--- src/rtl/mont_param_gen.sv ---
// Montgomery parameter generator: for an odd modulus N computes -N^-1 mod 2^W,
// 2^W mod N and 2^(2W) mod N using only shifts, adds and compares.
module mont_param_gen #(
  parameter int W = 16
) (
  input  logic         clk,
  input  logic         reset,
  input  logic         start,
  input  logic [W-1:0] n,
  output logic         busy,
  output logic         done,
  output logic         err,
  output logic [W-1:0] n_prime,
  output logic [W-1:0] r_mod,
  output logic [W-1:0] r2_mod
);

  // state | meaning
  // IDLE  | waiting for start; n captured on acceptance
  // CHK   | cycle 0 registers the validity test, cycle 1 routes on it
  // INV   | bit-serial inverse, i = 1..W-1
  // RED   | 2W shift/subtract steps building 2^W and 2^(2W) mod N
  // DONE  | one-cycle completion pulse; results visible
  localparam logic [2:0] IDLE = 3'd0;
  localparam logic [2:0] CHK  = 3'd1;
  localparam logic [2:0] INV  = 3'd2;
  localparam logic [2:0] RED  = 3'd3;
  localparam logic [2:0] DONE = 3'd4;

  localparam int XW = W + 1;
  localparam int CW = $clog2(2 * W) + 1;
  localparam logic [CW-1:0] CNT_ONE  = CW'(1);
  localparam logic [CW-1:0] LAST_INV = CW'(W - 1);
  localparam logic [CW-1:0] MID_RED  = CW'(W - 1);
  localparam logic [CW-1:0] LAST_RED = CW'(2 * W - 1);

  logic [2:0]    state;
  logic [W-1:0]  n_reg;
  logic [W-1:0]  y;
  logic [W-1:0]  t;
  logic [W-1:0]  n_prime_int;
  logic [W-1:0]  r_mod_int;
  logic [XW-1:0] x;
  logic [CW-1:0] cnt;
  logic          bad;

  logic [W-1:0]  bit_i;
  logic [W-1:0]  n_shl;
  logic [W-1:0]  y_nxt;
  logic [W-1:0]  t_nxt;
  logic [W+1:0]  x_dbl;
  logic [W+1:0]  n_ext;
  logic [XW-1:0] x_nxt;

  // t tracks N*y mod 2^W; clearing bit i of t by adding N<<i keeps it congruent
  // to 1 in the low bits, so y converges to N^-1.
  always_comb begin
    bit_i = W'(1) << cnt;
    n_shl = n_reg << cnt;
    y_nxt = y;
    t_nxt = t;
    if ((t & bit_i) != '0) begin
      y_nxt = y | bit_i;
      t_nxt = t + n_shl;
    end
    x_dbl = {x, 1'b0};
    n_ext = {2'b00, n_reg};
    x_nxt = XW'((x_dbl >= n_ext) ? (x_dbl - n_ext) : x_dbl);
  end

  assign done = (state == DONE);
  // An invalid N drops busy while CHK routes to DONE, so busy spans one cycle.
  assign busy = (state == INV) || (state == RED) ||
                ((state == CHK) && !((cnt == CNT_ONE) && bad));

  always_ff @(posedge clk or posedge reset) begin
    if (reset) begin
      state       <= IDLE;
      n_reg       <= '0;
      y           <= '0;
      t           <= '0;
      x           <= '0;
      cnt         <= '0;
      bad         <= 1'b0;
      n_prime_int <= '0;
      r_mod_int   <= '0;
      err         <= 1'b0;
      n_prime     <= '0;
      r_mod       <= '0;
      r2_mod      <= '0;
    end else begin
      case (state)
        IDLE: begin
          if (start) begin
            n_reg <= n;
            cnt   <= '0;
            state <= CHK;
          end
        end
        CHK: begin
          if (cnt == '0) begin
            bad <= ~n_reg[0] | (n_reg < W'(3));
            y   <= W'(1);
            t   <= n_reg;
            cnt <= CNT_ONE;
          end else if (bad) begin
            err     <= 1'b1;
            n_prime <= '0;
            r_mod   <= '0;
            r2_mod  <= '0;
            cnt     <= '0;
            state   <= DONE;
          end else begin
            state <= INV;
          end
        end
        INV: begin
          y <= y_nxt;
          t <= t_nxt;
          if (cnt == LAST_INV) begin
            n_prime_int <= (~y_nxt) + W'(1);
            x           <= XW'(1);
            cnt         <= '0;
            state       <= RED;
          end else begin
            cnt <= cnt + CNT_ONE;
          end
        end
        RED: begin
          x   <= x_nxt;
          cnt <= cnt + CNT_ONE;
          if (cnt == MID_RED) begin
            r_mod_int <= x_nxt[W-1:0];
          end
          if (cnt == LAST_RED) begin
            err     <= 1'b0;
            n_prime <= n_prime_int;
            r_mod   <= r_mod_int;
            r2_mod  <= x_nxt[W-1:0];
            cnt     <= '0;
            state   <= DONE;
          end
        end
        DONE: begin
          state <= IDLE;
        end
        default: begin
          state <= IDLE;
        end
      endcase
    end
  end

endmodule

--- config.mk ---
export PLATFORM = ihp-sg13g2
export DESIGN_NAME = mont_param_gen
export DESIGN_NICKNAME = d
export VERILOG_FILES = /design/src/rtl/mont_param_gen.sv
export SDC_FILE = /design/constraint.sdc
export NUM_CORES = 1
export LEC_CHECK = 0
export BUFFER_PORTS_ARGS = -buffer_cell sg13g2_buf_4
export CAP_MARGIN = 40
export CORE_MARGIN = 20
export CORE_UTILIZATION = 40
export DETAILED_ROUTE_END_ITERATION = 12
export PLACE_DENSITY = 0.61
export SYNTH_ARGS = -nofsm -noshare
export SYNTH_HDL_FRONTEND = slang
export SYNTH_SLANG_ARGS = --single-unit
--- constraint.sdc ---
create_clock -name clk -period 3.36 [get_ports clk]
set_input_delay 0.336 -clock clk [delete_from_list [all_inputs] [get_ports clk]]
set_output_delay 0.336 -clock clk [all_outputs]
set_load 0.03 [all_outputs]
==> results.toml, run 1 <==
[setup_path]
required_ns = 3.62
crit_path_end_kind = "flip-flop"
critPathArrivalTime_ns = 2.99
cp_num_cells = 14
worstSetupStartpoint = "cnt[0]"
setup.worst_path.end = "t[15]"
r2r_end = "t[15]"
rr_startpoint = "cnt[0]"
worst_setup_path_start_kind = "flip-flop"
critPathKind = "reg -> reg"
r2r_cells = 14
r2r_setup_slack_ns = 0.63
critical_path.max_fanout = 8
cpMostUsedCell = "a22oi_1"
critPathTopFamily = "compound AO/OA/AOI/OAI gates"
worst-path-buf-inv = 2
max_stage_delay_ns = 0.34
cpMaxStageDelayCell = "buf_1"
worstPathCellList = "buf_1 -> mux2_1 -> a22oi_1 -> inv_1 -> a22oi_1 -> nand4_1 -> a221oi_1 -> a22oi_1 -> a221oi_1 -> o21ai_1 -> a21oi_2 -> a21o_2 -> nand2_2 -> mux2_1"

[floorplanning]
placement_rows = 53
ioPinCount = 70
start_util_pct = 41.3
core_sq_mm = 0.0413
die_area_sq_mm = 0.0607
well_tap_count = 0
fp.dieW_um = 246
dieHeight_um = 246

[route]
dr_wl_metal3_um = 16100
wl_metal4_um = 998
viasPerCell = 6.53
wl_metal2_um = 17900
first_pass_iters = 5
drtIter0Drc = 395
routed_wl_um = 35000
drc = 0
ant_nets = 0
vias = 8240
wire_per_inst_um = 27.7

[timing]
period_share_pct = 81.3
worstMarginPinSlew_ns = 0.516
fin_skew_ns = 0.0200
fin_crit_ns = 2.73
drv_fanout = 1
slew-limit-headroom_pct = 79.4
setup_tns_ns = 0
clock.fmax_mhz = 366
hold_viol = 0
grt_setup_unrepaired = "false"
setup-violations-final = 0
slew_violations = 0

[pwr]
pwr-share-seq_pct = 38.2
intPower_mw = 5.63
powerDensity_mw_per_mm2 = 433
ir_drop_mv = 4.66
clkPwrFrac_pct = 24.5
power.switching_mw = 2.80
p_sw_share_pct = 33.2
p_comb_share_pct = 37.3
p_total_mw = 8.43
total_leakage_power_nw = 1470

[global_routing]
gr-total-overflow = 0
grt_max_degree = 17
grt_pass1_vias = 8407
antenna_found_initial = 0
track_usage_pct = 7.62
grt_pass1_wl_um = 55300

[clock_network]
htree_levels = 5
clk_pin_slew_ns = 0.03
cts_tree = "done"
cts_root_buf = "buf_8"
cts_buffers = 49
postCtsSetupRepairBufs = 0
clock_path_buffers = 3
cts_sinks = 156
cts_resized = 0
clock_latency_ns = 0.38
cts_hold_buf = 0

[cells_and_area]
largest_register_ffs = 17
final_util_pct = 47.1
fin_nets = 1278
top_register = "x"
design_area_sq_mm = 0.0194
syn2layout_area_growth_pct = 14.1
antenna_cells = 0
drive_above_1_share_pct = 10.7
stdcell_count = 1261

[run]
max_cap_violations = 0

[logic_synthesis]
synth_compound_area_share_pct = 15.8
synth_area_sq_mm = 0.0170
synth-xor-area-share_pct = 4.68
synth_nets = 1140
avgSynthCellArea_sq_um = 15.2
yosysWarningCount = 1
synth-seq-cells = 156
syn-instance-count = 1121
synth_comb_area_leader = "simple AND/OR/NAND/NOR gates"
ys_types = 40
yosysSeqAreaShare_pct = 44.8
synth_mux_area_share_pct = 5.22
yosys.area_share.simple_pct = 21.6

[placed_design]
dpl_cell_area_sq_mm = 0.0179
io_buffers = 69
routabilityCongestion = 0.508
place_inst = 1208
hpwl_um = 27100

[hold_path]
hold_class = "in -> reg"
hp-start = "n[13]"

[outcome]
violations = "max-fanout violations"
outcome = "complete, but fails checks"
## worst min-delay path by stage
stage	endpoint	slack (ns)	depth (start not counted)
after floorplan	y[15]	0.26	2
after CTS	n_reg[13]	0.10	2
after detailed placement	x[8]	0.28	2
after global routing	n_reg[13]	0.11	2
final	n_reg[13]	0.16	2
after global placement	y[15]	0.27	2
## cell usage in the layout (no fill, tap or decap), types with 3 or more instances in the layout
| cell | n |
|---|---|
| dfrbpq_1 | 156 |
| a221oi_1 | 12 |
| buf_1 | 112 |
| nor4_1 | 6 |
| nor2b_1 | 25 |
| buf_16 | 16 |
| nand2_1 | 96 |
| a21o_1 | 17 |
| buf_8 | 33 |
| and3_1 | 8 |
| xor2_1 | 12 |
| or2_1 | 5 |
| nand2_2 | 3 |
| buf_4 | 69 |
| a22oi_1 | 26 |
| and2_1 | 19 |
| nor2_1 | 116 |
| nand4_1 | 15 |
| mux2_1 | 29 |
| or4_1 | 3 |
| mux4_1 | 9 |
| a21oi_1 | 83 |
| nand3b_1 | 3 |
| a21oi_2 | 3 |
| inv_1 | 73 |
| nor3_1 | 17 |
| xnor2_1 | 43 |
| or3_1 | 3 |
| nand2b_1 | 29 |
| nand3_1 | 73 |
| o21ai_1 | 134 |
## through the flow
stage | hold WS, ns | worst slack, ns
CTS | 0.105 | 0.657
global placement | 0.273 | 0.717
detailed placement | 0.277 | 0.661
global route | 0.106 | 0.433
finish | 0.157 | 0.629
floorplan | 0.262 | 0.160
## area by class of cell
cell class | instances | area, sq um
Clock buffer | 49 | 1500
Inverter | 70 | 383
Clock inverter | 4 | 21.8
Sequential cell | 156 | 7640
Fill cell | 2480 | 21800
Timing Repair Buffer | 182 | 1820
Multi-Input combinational cell | 800 | 8070
## routing by layer
layer   up-vias  track usage (%)  part of all wire (%)
Metal5        -                0                     0
Metal4        2            0.150                   2.9
Metal3      191             12.7                    46
Metal2     3827             18.2                    51
Metal1     4220                -                     -
## worst reg2reg max path: stages (launching register included)
cell and delay, ns:
dfrbpq_1 0.28, buf_1 0.34, mux2_1 0.23, a22oi_1 0.17, inv_1 0.11, a22oi_1 0.28
nand4_1 0.18, a221oi_1 0.12, a22oi_1 0.16, a221oi_1 0.20, o21ai_1 0.14, a21oi_2 0.11
a21o_2 0.14, nand2_2 0.05, mux2_1 0.13
## cells by family (layout without fill, tap and decap cells)
logic type      Yosys count  in the layout
buf+inv                 165            305
compound gates          276            276
simple gates            430            430
mux                      39             39
flops                   156            156
xor+xnor                 55             55
## Yosys cell counts
master    count  share of area, %
dfrbpq_1    156                45
o21ai_1     134               7.1
nor2_1      116               4.9
nand2_1      96               4.1
a21oi_1      83               4.4
nand3_1      73               3.9
buf_1        72               3.1
inv_1        69               2.2
xnor2_1      43               3.7
mux2_1       29               3.1
nand2b_1     29               1.5
a22oi_1      26               1.7
nor2b_1      25               1.3
and2_1       19               1.0
a21o_1       17               1.3
nor3_1       17              0.90
nand4_1      15              0.96
a221oi_1     12               1.0
xor2_1       12               1.0
buf_4        10              0.85
mux4_1        9               2.0
and3_1        8              0.60
buf_8         6              0.83
nor4_1        6              0.38
buf_2         5              0.27
or2_1         5              0.27
a21oi_2       3              0.26
nand2_2       3              0.19
nand3b_1      3              0.22
or3_1         3              0.22
or4_1         3              0.26
and4_1        2              0.17
buf_16        2              0.53
nor2_2        2              0.13
nor3_2        2              0.19
nor4_2        2              0.26
a21o_2        1             0.085
inv_2         1             0.043
mux2_2        1              0.12
nor2b_2       1             0.075
## power groups by stage
stage | logic [mW] | clock network (mW) | registers [mW]
after floorplan | 2.61 | 0 | 3.08
after global placement | 3.07 | 0 | 3.24
after detailed placement | 3.10 | 0 | 3.24
after CTS | 3.11 | 2.08 | 3.22
after global routing | 3.46 | 2.17 | 3.25
final | 3.14 | 2.07 | 3.22
Power figures use the tool's default switching activity.
==> run 2: changes to the inputs <==
Clock period 3.36 ns to 2.28 ns, I/O delays scaled along.
==> run 2 against run 1 <==
  * Wire length up 4.6%
  * Critical path depth up 2
  * Power increased by 53%
  * Hold slack got worse by 0.11 ns
  * Clock power up 47%
  * The flow still finishes with violations (max-fanout violations)
  * Die area is the same
  * Design area rose by 4.0%
  * Global-route usage is 0.38 points higher
  * Critical path type unchanged
==> results.toml, run 2 (synthesis results as in run 1) <==
[setup_path]
rr_startpoint = "n_reg[2]"
critPathArrivalTime_ns = 2.48
crit_path_end_kind = "flip-flop"
critical_path.max_fanout = 7
setup.worst_path.end = "t[15]"
required_ns = 2.54
r2r_cells = 16
worstSetupStartpoint = "n_reg[2]"
r2r_setup_slack_ns = 0.07
critPathKind = "reg -> reg"
r2r_end = "t[15]"
worst_setup_path_start_kind = "flip-flop"

[cells_and_area]
final_cell_mix = "buf_1 (161), dfrbpq_1 (149), o21ai_1 (134), nor2_1 (116), nand2_1 (93)"
largest_register_ffs = 17
drive_above_1_share_pct = 13.6
stdcell_count = 1337
design_area_sq_mm = 0.0202
final-seq-area_sq_mm = 0.00765
antenna_cells = 0
fill_cells = 2429
syn2layout_area_growth_pct = 18.6
top_register = "x"
fin_nets = 1354
multi_input_area_sq_mm = 0.00813
final_util_pct = 49.0
final_common_cell = "buf_1"

[route]
routed_wl_um = 36600
vias = 8491
wire_per_inst_um = 27.4
ant_nets = 0
viasPerCell = 6.35
first_pass_iters = 4
drtIter0Drc = 541
drc = 0

[timing]
clock.fmax_mhz = 452
slew-limit-headroom_pct = 81.8
slew_violations = 0
fin_crit_ns = 2.21
hold_viol = 0
drv_fanout = 1
setup_tns_ns = 0
holdWs_ns = 0.0494
setup_ws_ns = 0.0667
worstMarginPinSlew_ns = 0.456
setup-violations-final = 0
fin_skew_ns = 0.0185
period_share_pct = 97.1

[floorplanning]
dieHeight_um = 246
start_util_pct = 41.3
ioPinCount = 70
well_tap_count = 0
core_sq_mm = 0.0413
placement_rows = 53
die_area_sq_mm = 0.0607
fp.dieW_um = 246

[global_routing]
antenna_found_initial = 0
track_usage_pct = 8.00
grt_pass1_vias = 8608
grt_pass1_wl_um = 57500
grt_max_degree = 17
gr-total-overflow = 0

[pwr]
power.switching_mw = 4.30
powerDensity_mw_per_mm2 = 638
ir_drop_mv = 25.0
p_total_mw = 12.9
clkPwrFrac_pct = 23.6
total_leakage_power_nw = 1440
pwr-share-seq_pct = 37.3
intPower_mw = 8.61
p_comb_share_pct = 39.1
p_sw_share_pct = 33.3

[clock_network]
cts_tree = "done"
clock_path_buffers = 3
cts_buffers = 49
clk_pin_slew_ns = 0.03
cts_root_buf = "buf_8"
htree_levels = 5
cts_sinks = 156
clock_latency_ns = 0.38

[run]
max_cap_violations = 0

[placed_design]
io_buffers = 69
dpl_cell_area_sq_mm = 0.0185
hpwl_um = 28500
routabilityCongestion = 0.521
place_inst = 1271
dp_slack_ns = -0.0648

[outcome]
violations = "max-fanout violations"
outcome = "complete, but fails checks"

[hold_path]
hold_class = "in -> reg"
holdPathStages = 2
run 2: changes by cell type in the layout (fill, tap and decap cells not counted), moves of 5 or more:
cell      delta
buf_1       +49
buf_2       +17
buf_4        +5
buf_8        +5
dfrbpq_1     -7
dfrbpq_2     +7
run 2: worst max-delay path, stage by stage (launching register included):
cell      delay [ns]
dfrbpq_2        0.21
buf_8           0.09
mux2_2          0.16
a221oi_1        0.19
buf_1           0.12
nor2_1          0.05
a21oi_2         0.11
a221oi_1        0.13
nor4_2          0.22
nand2_2         0.07
a221oi_1        0.20
buf_1           0.13
nor3_1          0.05
a21oi_2         0.08
a21o_2          0.14
nand2_2         0.05
mux2_1          0.13
run 2: power groups by stage:
stage / logic, mW / clock network [mW] / registers, mW
after CTS: 4.86 / 3.07 / 4.80
after global placement: 4.75 / 0 / 4.83
final: 5.05 / 3.04 / 4.81
after floorplan: 3.84 / 0 / 4.52
after detailed placement: 4.81 / 0 / 4.83
after global routing: 5.53 / 3.21 / 4.88
run 2: what timing repair did:
action | 4_1_cts | 5_1_grt
gates resized for setup | 1 | 27
setup endpoints to repair | 5 | 68
pin swaps | 2 | 15
hold buffers | 0 | 0
endpoints found under the hold margin | 0 | 0
setup buffers | 2 | 11
run 2: worst min-delay path by stage:
stage	end	start
2_1_floorplan	y[15]	y[15]
3_3_place_gp	y[15]	y[15]
3_5_place_dp	y[15]	y[15]
4_1_cts	n_reg[15]	n[15]
5_1_grt	n_reg[15]	n[15]
6_report	n_reg[13]	n[13]
run 2: routing by layer:
layer   wire (um)  GRT usage (%)  part of all wire, %
Metal5          5              0                0.014
Metal4       1240          0.114                  3.4
Metal3      16500           13.1                   45
Metal2      18900           19.5                   52
run 2: area by class of cell:
cell class              instances  area share [%]
flip-flops and latches        156            37.9
clock inverters                 4           0.108
multi-input cells             800            40.2
inverters                      70            1.91
clock buffers                  49            7.44
repair buffers                258            12.5
==> run 3: changes to the inputs <==
Settings changed: RECOVER_POWER set to 100.
==> run 3 against run 2 <==
  * The run still ends with max-fanout violations unresolved
  * Flip-flop and latch count did not move
  * Sequential share of layout area is 0.70 points higher
  * First-iteration DRC count decreased by 12%
  * Critical path type unchanged
==> results.toml, run 3 (synthesis results as in run 1) <==
[pwr]
p_comb_share_pct = 39.0
clkPwrFrac_pct = 23.7
p_total_mw = 12.9
total_leakage_power_nw = 1450
powerDensity_mw_per_mm2 = 649
p_sw_share_pct = 33.3
power.switching_mw = 4.29
pwr-share-seq_pct = 37.3
ir_drop_mv = 25.0
intPower_mw = 8.58

[placed_design]
hpwl_um = 28500
dpl_cell_area_sq_mm = 0.0185
io_buffers = 69
dp_slack_ns = -0.0648
routabilityCongestion = 0.521

[cells_and_area]
top_register = "x"
fill_cells = 2465
final_common_cell = "buf_1"
syn2layout_area_growth_pct = 16.5
largest_register_ffs = 17
fin_nets = 1354
antenna_cells = 0
drive_above_1_share_pct = 9.72
design_area_sq_mm = 0.0199
final_cell_mix = "buf_1 (211), dfrbpq_1 (149), o21ai_1 (134), nor2_1 (116), nand2_1 (93)"

[setup_path]
required_ns = 2.54
critPathArrivalTime_ns = 2.48
critPathKind = "reg -> reg"
worst_setup_path_start_kind = "flip-flop"
critical_path.max_fanout = 7
r2r_setup_slack_ns = 0.06
crit_path_end_kind = "flip-flop"

[clock_network]
clk_pin_slew_ns = 0.03
htree_levels = 5
cts_buffers = 49
cts_root_buf = "buf_8"
cts_tree = "done"
clock_latency_ns = 0.38
cts_sinks = 156
clock_path_buffers = 3

[global_routing]
antenna_found_initial = 0
track_usage_pct = 8.00
grt_pass1_vias = 8608
grt_max_degree = 17
gr-total-overflow = 0
grt_pass1_wl_um = 57500

[route]
routed_wl_um = 36600
first_pass_iters = 5
drtIter0Drc = 474
viasPerCell = 6.34
drc = 0
wire_per_inst_um = 27.4
vias = 8481
ant_nets = 0

[floorplanning]
core_sq_mm = 0.0413
ioPinCount = 70
well_tap_count = 0
placement_rows = 53
fp.dieW_um = 246
die_area_sq_mm = 0.0607
dieHeight_um = 246
start_util_pct = 41.3

[hold_path]
hold_class = "in -> reg"

[outcome]
outcome = "complete, but fails checks"
violations = "max-fanout violations"

[timing]
worstMarginPinSlew_ns = 0.458
period_share_pct = 97.2
hold_viol = 0
drv_fanout = 1
slew_violations = 0
setup_ws_ns = 0.0631
setup-violations-final = 0
fin_skew_ns = 0.0184
holdWs_ns = 0.0491
fin_crit_ns = 2.22
slew-limit-headroom_pct = 81.7
clock.fmax_mhz = 451
setup_tns_ns = 0

[run]
max_cap_violations = 0
run 3: metrics by stage:
step,utilization (%),instances
final,48.1,1337
after global routing,48.1,1337
after CTS,48.6,1326
after detailed placement,44.8,1271
after global placement,44.7,1265
after floorplan,-,1121
run 3: cell type report:
| cell class | instances | area [sq um] | share of cell area [%] |
|---|---|---|---|
| multi-input combinational | 800 | 8130 | 40.9 |
| sequential | 156 | 7650 | 38.6 |
| timing repair buffer | 258 | 2160 | 10.9 |
| clock buffer | 49 | 1500 | 7.58 |
| inverter | 70 | 385 | 1.94 |
| clock inverter | 4 | 21.8 | 0.110 |
run 3: what timing repair did:
| action | CTS | global route |
|---|---|---|
| hold buffers | 0 | 0 |
| endpoints found under the setup margin | 5 | 68 |
| gates resized for setup | 1 | 27 |
| pin swaps | 2 | 15 |
| cloned | 0 | 0 |
| setup buffers | 2 | 11 |
run 3: worst max-delay path: stages (launching register included):
cell and delay, ns:
dfrbpq_2 0.21, buf_8 0.09, mux2_2 0.16, a221oi_1 0.19, buf_1 0.12, nor2_1 0.05, a21oi_2 0.10, a221oi_1 0.13
nor4_2 0.22, nand2_2 0.07, a221oi_1 0.20, buf_1 0.13, nor3_1 0.05, a21oi_2 0.08, a21o_2 0.14, nand2_2 0.05
mux2_1 0.13
run 3: metal layers:
layer	track usage (%)	wire (um)	up-vias
Metal1	-	-	4377
Metal2	19.5	18800	3878
Metal3	13.1	16500	224
Metal4	0.114	1320	2
Metal5	0	36	-
run 3: worst paths after layout:
check	endpoint	cells past startpoint	from
worst max-delay path	t[15]	16	n_reg[2]
max in group asynchronous	n_prime[2]	5	reset
worst min-delay path	n_reg[13]	2	n[13]
min in group asynchronous	r_mod[4]	2	reset
worst min register to register	y[15]	2	y[15]
worst max register to register	t[15]	16	n_reg[2]
run 3: power by group through the flow:
| stage | Clock [mW] | Sequential (mW) | Combinational, mW |
|---|---|---|---|
| after global routing | 3.21 | 4.88 | 5.50 |
| after detailed placement | 0 | 4.83 | 4.81 |
| after floorplan | 0 | 4.52 | 3.84 |
| final | 3.05 | 4.81 | 5.02 |
| after global placement | 0 | 4.83 | 4.75 |
| after CTS | 3.07 | 4.80 | 4.86 |
